==> src/rtl/mc_main_control.sv <==
// Multicycle MIPS main control FSM.
// Sequences fetch/decode/execute/memory/writeback and drives datapath controls.
module mc_main_control (
    input  logic       clk,
    input  logic       rstn,
    input  logic [5:0] opcode,
    input  logic       mem_ready,
    output logic       pc_write,
    output logic       pc_write_cond,
    output logic       iord,
    output logic       mem_read,
    output logic       mem_write,
    output logic       ir_write,
    output logic       mem_to_reg,
    output logic       reg_dst,
    output logic       reg_write,
    output logic       alu_src_a,
    output logic [1:0] alu_src_b,
    output logic [1:0] alu_op,
    output logic [1:0] pc_source,
    output logic [3:0] state,
    output logic       illegal
);

    localparam logic [5:0] OP_R    = 6'b000000;
    localparam logic [5:0] OP_LW   = 6'b100011;
    localparam logic [5:0] OP_SW   = 6'b101011;
    localparam logic [5:0] OP_BEQ  = 6'b000100;
    localparam logic [5:0] OP_ADDI = 6'b001000;
    localparam logic [5:0] OP_J    = 6'b000010;

    typedef enum logic [3:0] {
        S_RESET   = 4'd0,
        S_FETCH   = 4'd1,
        S_DECODE  = 4'd2,
        S_MEMADR  = 4'd3,
        S_MEMRD   = 4'd4,
        S_MEMWB   = 4'd5,
        S_MEMWR   = 4'd6,
        S_EXEC    = 4'd7,
        S_RWB     = 4'd8,
        S_BRANCH  = 4'd9,
        S_ADDI_EX = 4'd10,
        S_ADDI_WB = 4'd11,
        S_JUMP    = 4'd12,
        S_TRAP    = 4'd13
    } state_t;

    state_t cur;
    state_t nxt;

    assign state = cur;

    always_ff @(posedge clk or negedge rstn) begin
        if (!rstn) begin
            cur     <= S_RESET;
            illegal <= 1'b0;
        end else begin
            cur <= nxt;
            if (cur == S_DECODE && nxt == S_TRAP)
                illegal <= 1'b1;
        end
    end

    always_comb begin
        nxt           = cur;
        pc_write      = 1'b0;
        pc_write_cond = 1'b0;
        iord          = 1'b0;
        mem_read      = 1'b0;
        mem_write     = 1'b0;
        ir_write      = 1'b0;
        mem_to_reg    = 1'b0;
        reg_dst       = 1'b0;
        reg_write     = 1'b0;
        alu_src_a     = 1'b0;
        alu_src_b     = 2'b00;
        alu_op        = 2'b00;
        pc_source     = 2'b00;
        unique case (cur)
            S_RESET: nxt = S_FETCH;
            S_FETCH: begin
                // PC+4 and IR load only on the cycle memory delivers
                mem_read  = 1'b1;
                alu_src_b = 2'b01;
                pc_write  = mem_ready;
                ir_write  = mem_ready;
                if (mem_ready)
                    nxt = S_DECODE;
            end
            S_DECODE: begin
                alu_src_b = 2'b11;
                case (opcode)
                    OP_LW, OP_SW: nxt = S_MEMADR;
                    OP_R:         nxt = S_EXEC;
                    OP_BEQ:       nxt = S_BRANCH;
                    OP_ADDI:      nxt = S_ADDI_EX;
                    OP_J:         nxt = S_JUMP;
                    default:      nxt = S_TRAP;
                endcase
            end
            S_MEMADR: begin
                alu_src_a = 1'b1;
                alu_src_b = 2'b10;
                nxt       = (opcode == OP_LW) ? S_MEMRD : S_MEMWR;
            end
            S_MEMRD: begin
                mem_read = 1'b1;
                iord     = 1'b1;
                if (mem_ready)
                    nxt = S_MEMWB;
            end
            S_MEMWB: begin
                reg_write  = 1'b1;
                mem_to_reg = 1'b1;
                nxt        = S_FETCH;
            end
            S_MEMWR: begin
                mem_write = 1'b1;
                iord      = 1'b1;
                if (mem_ready)
                    nxt = S_FETCH;
            end
            S_EXEC: begin
                alu_src_a = 1'b1;
                alu_op    = 2'b10;
                nxt       = S_RWB;
            end
            S_RWB: begin
                reg_write = 1'b1;
                reg_dst   = 1'b1;
                nxt       = S_FETCH;
            end
            S_BRANCH: begin
                alu_src_a     = 1'b1;
                alu_op        = 2'b01;
                pc_write_cond = 1'b1;
                pc_source     = 2'b01;
                nxt           = S_FETCH;
            end
            S_ADDI_EX: begin
                alu_src_a = 1'b1;
                alu_src_b = 2'b10;
                alu_op    = 2'b11;
                nxt       = S_ADDI_WB;
            end
            S_ADDI_WB: begin
                reg_write = 1'b1;
                nxt       = S_FETCH;
            end
            S_JUMP: begin
                pc_write  = 1'b1;
                pc_source = 2'b10;
                nxt       = S_FETCH;
            end
            S_TRAP: nxt = S_TRAP;
            default: nxt = S_RESET;
        endcase
    end

endmodule

==> config.mk <==
export PLATFORM = asap7
export DESIGN_NAME = mc_main_control
export DESIGN_NICKNAME = d
export VERILOG_FILES = /design/src/rtl/mc_main_control.sv
export SDC_FILE = /design/constraint.sdc
export NUM_CORES = 1
export LEC_CHECK = 0
export BUFFER_PORTS_ARGS = -buffer_cell BUFx4_ASAP7_75t_R
export CAP_MARGIN = 25
export CORE_MARGIN = 1
export CORE_UTILIZATION = 52
export CORNER = BC
export DETAILED_ROUTE_END_ITERATION = 10
export GPL_TIMING_DRIVEN = 0
export MAX_ROUTING_LAYER = M5
export PLACE_DENSITY_LB_ADDON = 0.12
export SETUP_SLACK_MARGIN = 40.0
export SYNTH_ARGS = -nofsm -noshare
export SYNTH_HDL_FRONTEND = slang
export SYNTH_SLANG_ARGS = --single-unit
==> constraint.sdc <==
# times in ps, capacitances in fF
create_clock -name clk -period 253 [get_ports clk]
set_input_delay 12.65 -clock clk [delete_from_list [all_inputs] [get_ports clk]]
set_output_delay 12.65 -clock clk [all_outputs]
set_load 2 [all_outputs]
After elaboration in Yosys (flattened, before gate mapping)
Index checks and enable logic that the tools add are counted.
{"block": "word_totals", "regBits": 5, "rom_bits": 0, "mem_count": 0, "latchBits": 0, "out_inout_bits": 21, "input_bits": 9, "mem_bits_rw": 0, "word_cells": 50}
{"block": "op_classes", "muxes": 19, "eq_ne": 19, "n_addsub": 0, "bitwise_logic": 0, "n_lt_le_gt_ge": 0, "mul": 0, "reduce_logical": 10, "div_mod_pow": 0, "shift": 0}
{"cell": "one-hot mux 4 bit (9 select lines)", "n": 1}
{"cell": "equality test 4 bit (second input constant)", "n": 7}
{"cell": "one-hot mux 4 bit (5 select lines)", "n": 1}
{"cell": "equality test 4 x 3 -> 1 bit (second input constant)", "n": 4}
{"cell": "equality test 6 bit (second input constant)", "n": 2}
{"cell": "two-way mux 4 bit", "n": 3}
{"cell": "one-hot mux 2 bit (3 select lines)", "n": 2}
{"cell": "two-way mux 1 bit", "n": 9}
{"cell": "equality test 4 x 2 -> 1 bit (second input constant)", "n": 2}
{"cell": "OR reduction 2 bit", "n": 4}
{"cell": "equality test 6 x 2 -> 1 bit (second input constant)", "n": 1}
{"cell": "equality test 6 x 3 -> 1 bit (second input constant)", "n": 1}
{"cell": "equality test 6 x 4 -> 1 bit (second input constant)", "n": 1}
{"cell": "zero test 6 bit", "n": 1}
{"cell": "OR reduction 6 bit", "n": 1}
{"cell": "equality test 4 x 1 -> 1 bit (second input constant)", "n": 1}
{"cell": "zero test 4 bit", "n": 1}
{"cell": "one-hot mux 2 bit (2 select lines)", "n": 1}
{"cell": "OR reduction 4 bit", "n": 1}
{"cell": "OR reduction 3 bit", "n": 1}
{"cell": "two-way mux 2 bit", "n": 1}
{"cell": "one-hot mux 1 bit (2 select lines)", "n": 1}
{"cell": "logical AND 1 bit", "n": 1}

Longest topological paths before layout
Gate-level depths: netlist of run 1.
{"block": "logic_depth", "word_depth": 6, "ltp_mapped": 5, "depth_no_buf": 4}

Least setup slack after synthesis of run 1
OpenSTA, ideal clock, no wires.
{"block": "synth_timing", "path_kind": "register -> register", "startpoint": "register cur[3] (netlist: state[3])", "endpoint": "register cur[2] (netlist: state[2])", "setup_time_ps": 14.9, "stages_incl_launch_ff": 5, "t_required_ps": 238.1, "path_buffers": 0, "synth_period_minus_slack_ps": 155.5, "t_arrival_ps": 140.6, "slack_ps": 97.5, "path_cell_list": "DFFASRHQNx1 > INVx1 > AND4x1 > AO211x2 > AO221x1"}
{"block": "synth_via", "elab_chain_len": 3, "elab_cells_between_ends": 16, "classes_between": "13 x eq/ne; 1 x mux; 2 x reduce/logical"}
{"element": "start, declared", "line": "49", "text": "state_t cur;"}
{"element": "start signal, assigned", "line": "59", "text": "cur <= nxt;"}
{"element": "equality test 4 bit (tied with other cells)", "line": "80", "text": "unique case (cur)"}
{"element": "OR reduction 6 bit (no line)"}
{"element": "one-hot mux 4 bit (9 select lines) (*)", "line": "80"}
{"element": "via nxt[2]", "line": "50", "text": "state_t nxt;"}
Mark *: on every way through the listed nets, which the timed path passes. The rest lies on a longest branch.
A chain may end at the register's enable or synchronous reset.

Worst setup path in the final report of run 1
{"block": "layout_timing", "startpoint": "register cur[2] (netlist: state[2])", "endpoint": "output port pc_write"}
{"block": "layout_via", "elab_chain_len": 2, "elab_cells_between_ends": 3, "classes_between": "2 x eq/ne; 1 x mux"}
{"element": "equality test 4 bit / equality test 4 x 1 -> 1 bit (equally long branches)", "line": "80"}
{"element": "one-hot mux 1 bit (2 select lines) (*)", "line": "80"}
{"element": "end, declared", "line": "8", "text": "output logic pc_write,"}
Every way passes the cells marked *; elsewhere a longest branch is shown, timed or not.

==> results.tsv, run 1 <==
metric	value	unit
xor and xnor area share after synthesis	1.757	%
Final Setup Violations	0	
register area share after synthesis	20.77	%
dpl hpwl	171.4	um
first-pass GRT wire length	349	um
Final Max Slew Viols	0	
Final TNS setup	0	ps
Core Area	16.84	sq um
worst reg-to-reg path cell count	4	
Synth Instances	82	
Crit Path Class	flip-flop to primary output	
GR Layer Usage M4	2.576	%
Worst-Skew Late Latency	26	ps
Pwr per Cell Area	32610	nW/um^2
maxcap violations	0	
simple-gate share of the synthesized area	43.29	%
post-synthesis adder-cell area fraction	0	%
Synth Area per Inst	0.1113	sq um
Setup Skew	1.040	ps
WL final	210	um
Critical Path End Type	primary output	
clk sinks	5	
Clock transition at path regs	9	ps
library cells used by synthesis	27	
HP Class	primary input to async pin	
reg2reg setup slack	91	ps
worst flop-to-flop path endpoint	state[2]$_DFF_PN0_	
Final Power	0.0004426	W
TritonCTS clock tree	done	
DR pass1 iterations	3	
pre-CTS setup slack	87.04	ps
M2 Track Usage GR	15.25	%
Post-Syn Area	9.127	sq um
CTS Root Cell	BUFx2	
RePlAce Congestion	0.5399	
commonest non-fill, non-tap cells in the layout	BUFx4, AND3x1, BUFx2	
PnR worst setup slack	57.70	ps
worst setup path start	state[2]$_DFF_PN0_	
vias post-DR	880	
pin count of the biggest net entering global routing	11	
Synthesis Warnings	1	
largest family of logic cells by synthesized area	simple AND/OR/NAND/NOR gates	
setup bufs post-CTS	0	
LEAKAGE	8.811	nW
drt drc	0	
CP Launch Type	flip-flop	
clock buffer depth	2	
crit share post-route	77.19	%
Critical Path RT	240	ps
H-tree depth	1	
Peak Freq	5120	MHz
Placement Rows	15	
Initial DRC Count	30	
min Tclk post-route	195.3	ps
most common cell after layout, fill and taps aside	BUFx4	
I/O Pins	30	
Arr. time, crit path	183	ps
Slew @ Worst Pin	46.79	ps
vias per inst	5.828	
DIE WIDTH	6.189	um
diode count	0	
share of cells above drive strength 1	55.37	%
status	completed	
Max rail drop VDD	8881	uV
Total Routing Usage GR	9.542	%
port buffer count	29	
Yosys reg bits	5	
relative slew slack	85.38	%
DR WL/cell	1.391	um
RSZ-0062 raised after global routing	no	
vias in the first global route	850	
Area Growth Syn to Fin	48.72	%
Compound-Gate Fraction of Synth Area	24.76	%
Worst R2R Start	state[3]$_DFF_PN0_	
Max Fanout on Critical Path	6	
CTS Buf Count	3	
Initial Util	54.20	%
Final Hold Violating Endpoints	0	
ANT nets after route	0	
nets	131	
die area	38.30	sq um
total gr overflow	0	
M3 Use GR	14.27	%
die height	6.189	um
Most Used Layer, Global Route	M2	
[metrics by stage]
stage | instance area [sq um] | std cells | util, % | hold slack, ps
6_report | 13.57 | 151 | 80.61 | 8.583
5_1_grt | 13.57 | 151 | 80.61 | 8.392
4_1_cts | 13.57 | 151 | 80.61 | 8.993
3_5_place_dp | 13.14 | 145 | 78.01 | 12.46
3_3_place_gp | 13.14 | 145 | 78.01 | 12.18
2_1_floorplan | 9.302 | 86 | - | -4.254
[power breakdown]
group          leakage, nW  switching [W]  internal [W]  total (W)
Sequential           0.575      0.0000136     0.0000482  0.0000618
Clock                0.174      0.0000120     0.0000207  0.0000327
Combinational         8.06       0.000157      0.000191   0.000348
Total                 8.81       0.000182      0.000260   0.000443
[layer usage]
metal | routed length, um | vias to the layer above
M1 | - | 366
M2 | 76 | 448
M3 | 103 | 46
M4 | 14 | 20
M5 | 16 | 0
M6 | 0 | 0
M7 | 0 | -
[critical path: stages, from the launching register on]
cell and delay, ps:
DFFASRHQNx1 54, INVx1 23, AND2x2 26, AND3x1 21, OR2x2 15, BUFx4 17
[timing repair]
| item | 4_1_cts | 5_1_grt |
|---|---|---|
| hold buffers | 2 | 0 |
| gates resized for setup | 0 | 0 |
| endpoints found under the hold margin | 5 | 0 |
[sequential cells by signal, indices dropped and copies added, names as in the netlist]
signal   flops
illegal      1
state        4
[synthesized netlist by cell type]
library cell | count | share of area (%)
NAND2x1 | 2 | 1.9
NAND3x1 | 1 | 1.8
AND4x2 | 1 | 1.3
DFFASRHQNx1 | 5 | 21
OR2x2 | 4 | 3.8
AO21x1 | 7 | 6.7
OR4x1 | 1 | 1.1
OA21x2 | 2 | 2.2
XOR2x2 | 1 | 1.8
NOR2x1 | 5 | 4.8
BUFx3 | 1 | 0.96
AND3x1 | 12 | 12
AO33x2 | 1 | 1.6
INVx2 | 1 | 0.64
AOI21x1 | 1 | 1.3
AO221x1 | 3 | 4.8
BUFx2 | 5 | 4.0
OA211x2 | 3 | 3.8
OR3x4 | 2 | 2.9
OR3x1 | 2 | 1.9
AND4x1 | 3 | 3.4
AO211x2 | 1 | 2.6
INVx1 | 7 | 3.4
TIEHIx1 | 1 | 0.48
OR4x2 | 1 | 1.3
AND2x2 | 8 | 7.7
AO221x2 | 1 | 1.8
[worst max path at each step]
| stage | end | slack (ps) | cells after the start |
|---|---|---|---|
| 6_report | pc_write | 58 | 5 |
| 5_1_grt | alu_src_a | 52 | 5 |
| 4_1_cts | alu_src_a | 59 | 5 |
| 3_5_place_dp | alu_src_a | 87 | 5 |
| 3_3_place_gp | pc_write | 88 | 5 |
| 2_1_floorplan | state[2]$_DFF_PN0_ | 98 | 4 |
[final cells by class]
type                            count  area [sq um]
Multi-Input combinational cell     62         6.371
Fill cell                          98         3.266
Timing Repair Buffer               31         3.106
Sequential cell                     5         1.895
Tap cell                           30        0.8748
Buffer                              6        0.4520
Inverter                            8        0.3645
Clock buffer                        4        0.2916
Tie cell                            5        0.2187
[cell families (layout without fill, tap and decap cells)]
family                 count (synthesis)  in the layout
AO/OA/AOI/OAI                         19             19
AND/OR/NAND/NOR                       42             42
flip-flops                             5              5
XOR/XNOR                               1              1
other                                  1              5
buffers and inverters                 14             49
Power figures use the tool's default switching activity.
==> run 2, diff against run 1 <==
Settings changed: CORE_UTILIZATION 52 to 48.
Clock period 253 ps to 190 ps, I/O delays scaled along.
==> results.tsv, run 2 (synthesis gave the netlist of run 1 again) <==
metric	value	unit	change
Most Used Layer, Global Route	M2		
Total Routing Usage GR	10.97	%	+1.4 points
Comb pwr share	84.3	%	+5.7 points
die height	6.360	um	+2.8%
maxcap violations	0		unchanged
min Tclk post-route	191.4	ps	
I/O Pins	30		unchanged
Worst R2R Start	state[0]$_DFF_PN0_		
Arr. time, crit path	182	ps	about the same
Final TNS setup	-2.489	ps	-2.489 ps
Final Setup Violations	3		+3
DR pass1 iterations	4		+1
vias per inst	6.883		+18%
M2 WL	109	um	+43%
TritonCTS clock tree	done		
commonest non-fill, non-tap cells in the layout	BUFx3, BUFx4, BUFx6f		
vias post-DR	1177		+34%
PnR worst setup slack	-1.414	ps	-59.12 ps
Peak Freq	5224	MHz	
port buffer count	29		unchanged
nets	151		+15%
Setup Skew	1.203	ps	+0.1626 ps
M3 Routed Length	190	um	+84%
Crit-path slowest cell	DFFASRHQNx1		
clk sinks	5		unchanged
pin count of the biggest net entering global routing	11		unchanged
die area	40.45	sq um	+5.6%
RSZ-0062 raised after global routing	yes		
routed wl M4	58	um	+310%
Sequential Power Share	10.0	%	-4.0 points
first-pass GRT wire length	447	um	+28%
Initial DRC Count	38		+27%
Final Max Slew Viols	0		unchanged
crit share post-route	100.7	%	
LEAKAGE	12.40	nW	+41%
Max Fanout on Critical Path	6		unchanged
dpl hpwl	172.6	um	+0.70%
fin util	95.33	%	+15 points
GR Layer Usage M4	1.735	%	-0.84 points
DR WL/cell	2.228	um	+60%
Int Pwr	0.0004837	W	+86%
Max rail drop VDD	16070	uV	+81%
Placement Rows	15		unchanged
status	finished, violations left		
vias in the first global route	978		+15%
M3 Use GR	17.22	%	+2.9 points
Critical Path RT	181	ps	-60 ps
Worst-Skew Late Latency	27	ps	about the same
clock buffer depth	2		unchanged
drt drc	0		unchanged
Clock transition at path regs	10	ps	about the same
Initial Util	52.17	%	-2.0 points
Psw	0.0003291	W	+80%
ANT nets after route	0		unchanged
Area Growth Syn to Fin	82.75	%	
Pwr per Cell Area	48730	nW/um^2	+49%
CTS Root Cell	BUFx2		
CP cell instances	BUFx6f > XOR2x2 > AND3x4 > AO21x1 > BUFx4f		
max FFs per register	4		unchanged
CP Launch Type	flip-flop		
diode count	0		unchanged
relative slew slack	88.07	%	+2.7 points
Final Hold Violating Endpoints	0		unchanged
Crit Path Class	flip-flop to primary output		
RePlAce Congestion	0.5412		+0.24%
worst flop-to-flop path endpoint	state[2]$_DFF_PN0_		
H-tree depth	1		unchanged
WL final	381	um	+81%
total gr overflow	0		unchanged
Slew @ Worst Pin	38.18	ps	-8.605 ps
DIE WIDTH	6.360	um	+2.8%
Critical Path End Type	primary output		
Worst path max stage delay	53	ps	about the same
Switching Share	40.49	%	-0.71 points
worst setup path start	state[0]$_DFF_PN0_		
Core Area	17.50	sq um	+3.9%
CTS Buf Count	3		unchanged
clock power share	5.7	%	-1.7 points
HP Class	primary input to async pin		
fillers	33		-66%
worst reg-to-reg path cell count	7		+3
failing checks	negative setup slack		
share of cells above drive strength 1	64.54	%	+9.2 points
M2 Track Usage GR	18.77	%	+3.5 points
Seq. cell area	1.895	sq um	unchanged
multi-input logic area	6.780	sq um	+6.4%
reg2reg setup slack	11	ps	-80 ps
## run 2: how the worst max path moves through the flow
| stage | end | slack (ps) | cells past startpoint |
|---|---|---|---|
| after floorplan | pc_write | 40 | 4 |
| after global placement | pc_write | 28 | 5 |
| after detailed placement | alu_src_a | 26 | 5 |
| after CTS | alu_src_a | 6 | 5 |
| after global routing | alu_op[1] | -5 | 6 |
| final | alu_src_a | -1 | 5 |
## run 2: timing repair
| item | 4_1_cts | 5_1_grt |
|---|---|---|
| setup endpoints to repair | 20 | 22 |
| hold buffers | 2 | 0 |
| setup buffers | 11 | 8 |
| pin swaps | 5 | 5 |
| endpoints found under the hold margin | 5 | 0 |
| gates cloned | 0 | 1 |
| resized for setup | 28 | 15 |
## run 2: per-stage QoR
stage	instance area [sq um]	total power (W)	std cells	hold WS, ps	setup slack [ps]
finish	16.68	0.0008128	171	5.382	-1.414
global route	16.68	0.0008269	171	4.642	-4.729
CTS	15.31	0.0006930	162	4.555	6.055
detailed placement	13.17	0.0005474	145	9.281	26.36
global placement	13.17	0.0005447	145	9.067	27.53
floorplan	9.331	0.0003922	86	-7.404	40.13
## run 2: worst max-delay path: cells and delay by family, from the launching register on
kind                      cells  cell delay, ps
AOI/OAI and AO/OA             1              18
xor gates and xnor gates      1              23
buffers and inverters         2              37
DFF                           1              53
and+or+nand+nor               1              22
## run 2: per-layer routing
metal  share of wire [%]  up-vias
M7                     0        -
M6                     0        0
M5                   5.8        0
M4                    15       25
M3                    50      160
M2                    29      586
M1                     -      406
## run 2: power groups by stage
stage,combinational (W),clock [W],sequential (W)
2_1_floorplan,0.000311,0,0.0000808
3_3_place_gp,0.000461,0,0.0000836
3_5_place_dp,0.000463,0,0.0000844
4_1_cts,0.000570,0.0000449,0.0000784
5_1_grt,0.000696,0.0000483,0.0000824
6_report,0.000685,0.0000465,0.0000813
## run 2: cell type report
cell class              instances  area share, %
tie cells                       5          1.311
well taps                      30          5.245
inverters                       8          2.622
repair inverters                1         0.2622
plain buffers                   6          3.409
clock buffers                   4          1.748
multi-input cells              62          40.65
flip-flops and latches          5          11.36
repair buffers                 50          33.39
==> run 3, diff against run 2 <==
Settings changed: ABC_CLOCK_PERIOD_IN_PS set to 190, PLACE_DENSITY set to 0.86, PLACE_DENSITY_LB_ADDON 0.12 to unset.
==> results.tsv, run 3 (synthesis gave the netlist of run 1 again) <==
metric	value	unit	change
Worst path max stage delay	52	ps	-2 ps
Peak Freq	5426	MHz	+3.9%
fillers	64		+94%
clk sinks	5		unchanged
Initial Util	52.17	%	unchanged
Crit-path slowest cell	DFFASRHQNx1		
Area Growth Syn to Fin	74.60	%	
design area	15.94	sq um	-4.5%
ANT nets after route	0		unchanged
RSZ-0062 raised after global routing	yes		
pin count of the biggest net entering global routing	11		unchanged
WL final	288	um	-24%
LEAKAGE	11.55	nW	-6.8%
Final TNS setup	0	ps	+2.489 ps
nets	148		-2.0%
CP cell instances	BUFx6f > XOR2x2 > AND3x1 > AO21x1 > BUFx4f		
Comb pwr share	83.4	%	-0.9 points
relative slew slack	88.87	%	+0.80 points
dpl hpwl	170.5	um	-1.2%
Pwr per Cell Area	47250	nW/um^2	-3.0%
placed cell areas	13.17	sq um	unchanged
Psw	0.0002947	W	-10%
Slew @ Worst Pin	35.61	ps	-2.569 ps
maxcap violations	0		unchanged
Total Routing Usage GR	9.919	%	-1.0 points
reg2reg setup slack	30	ps	+19 ps
Max Fanout on Critical Path	5		-1
Clock transition at path regs	9	ps	about the same
die height	6.360	um	unchanged
Final Setup Violations	0		-3
port buffer count	29		unchanged
clock buffer depth	2		unchanged
Switching Share	39.14	%	-1.4 points
DIE WIDTH	6.360	um	unchanged
drt drc	0		unchanged
vias in the first global route	935		-4.4%
I/O Pins	30		unchanged
Seq. cell area	1.895	sq um	unchanged
commonest non-fill, non-tap cells in the layout	BUFx4, BUFx3, AND3x1		
Critical Path RT	181	ps	about the same
die area	40.45	sq um	unchanged
first-pass GRT wire length	414	um	-7.4%
share of cells above drive strength 1	63.04	%	-1.5 points
Sequential Power Share	10.8	%	+0.8 points
total gr overflow	0		unchanged
status	completed		
Final Hold Violating Endpoints	0		unchanged
Final Power	0.0007529	W	-7.4%
max FFs per register	4		unchanged
Arr. time, crit path	175	ps	-7 ps
Worst-Skew Late Latency	26	ps	about the same
RePlAce Congestion	0.5210		-3.7%
Hold Slack	5.308	ps	-0.07418 ps
CP Launch Type	flip-flop		
Final Max Slew Viols	0		unchanged
vias per inst	6.220		-9.6%
clock power share	5.8	%	about the same
CTS Buf Count	3		unchanged
HP Class	primary input to async pin		
Crit Path Class	flip-flop to primary output		
min Tclk post-route	184.3	ps	-7.115 ps
Placement Rows	15		unchanged
DR WL/cell	1.714	um	-23%
TritonCTS clock tree	done		
DR pass1 iterations	3		-1
fin util	91.08	%	-4.2 points
Max rail drop VDD	13490	uV	-16%
Setup Skew	1.007	ps	-0.1961 ps
Int Pwr	0.0004582	W	-5.3%
Core Area	17.50	sq um	unchanged
CTS Root Cell	BUFx2		
crit share post-route	97.00	%	-3.7 points
H-tree depth	1		unchanged
multi-input logic area	6.488	sq um	-4.3%
most common cell after layout, fill and taps aside	BUFx4		
Initial DRC Count	36		-5.3%
vias post-DR	1045		-11%
diode count	0		unchanged
Critical Path End Type	primary output		
-- run 3: cell types whose count changed in the layout (fill, tap and decap cells not counted), sizes merged --
cell	previous run	this run
BUF	60	58
INV	9	8
-- run 3: repair_timing --
| action | CTS | global route |
|---|---|---|
| gates cloned | 1 | 0 |
| pin swaps | 11 | 7 |
| gates resized for setup | 24 | 8 |
| hold buffers | 2 | 0 |
| setup endpoints to repair | 20 | 21 |
| hold endpoints to repair | 5 | 0 |
| setup buffers | 11 | 5 |
-- run 3: final timing paths --
path	startpoint	cells past startpoint	endpoint
max reg2reg	state[0]$_DFF_PN0_	6	state[0]$_DFF_PN0_
max	state[0]$_DFF_PN0_	5	alu_src_a
min	rstn	3	state[0]$_DFF_PN0_
max in group asynchronous	rstn	3	illegal$_DFFE_PN0P_
min in group clk	opcode[3]	3	state[2]$_DFF_PN0_
min reg2reg	illegal$_DFFE_PN0P_	2	illegal$_DFFE_PN0P_
-- run 3: per-layer routing --
layer / global-route usage, % / vias to the layer above / wire, um
M1: - / 400 / -
M2: 17.55 / 530 / 96
M3: 13.89 / 88 / 142
M4: 1.939 / 27 / 30
M5: 4.171 / 0 / 19
M6: - / 0 / 0
M7: - / - / 0
-- run 3: critical path, delay by kind of cell (launching register included) --
| family | cells | cell delay, ps |
|---|---|---|
| flip-flops | 1 | 52 |
| AO/OA/AOI/OAI | 1 | 14 |
| XOR/XNOR | 1 | 26 |
| AND/OR/NAND/NOR | 1 | 20 |
| buffers and inverters | 2 | 34 |
-- run 3: area by class of cell --
type                       instances  area share, %
inverter                           8          2.928
clock buffer                       4          1.830
buffer                             6          3.934
multi-input combinational         62          40.71
tie                                5          1.372
sequential                         5          11.89
tap                               30          5.489
timing repair buffer              48          31.84
-- run 3: power groups by stage --
stage	clock [W]	combinational [W]	sequential [W]
final	0.0000436	0.000628	0.0000815
after global routing	0.0000465	0.000644	0.0000824
after CTS	0.0000430	0.000573	0.0000820
after detailed placement	0	0.000465	0.0000837
after global placement	0	0.000464	0.0000836
after floorplan	0	0.000311	0.0000808
-- run 3: stage by stage --
stage | instances | worst slack, ps
3_5_place_dp | 145 | 27.03
6_report | 168 | 5.702
5_1_grt | 168 | 1.716
2_1_floorplan | 86 | 40.13
3_3_place_gp | 145 | 27.57
4_1_cts | 163 | 9.475
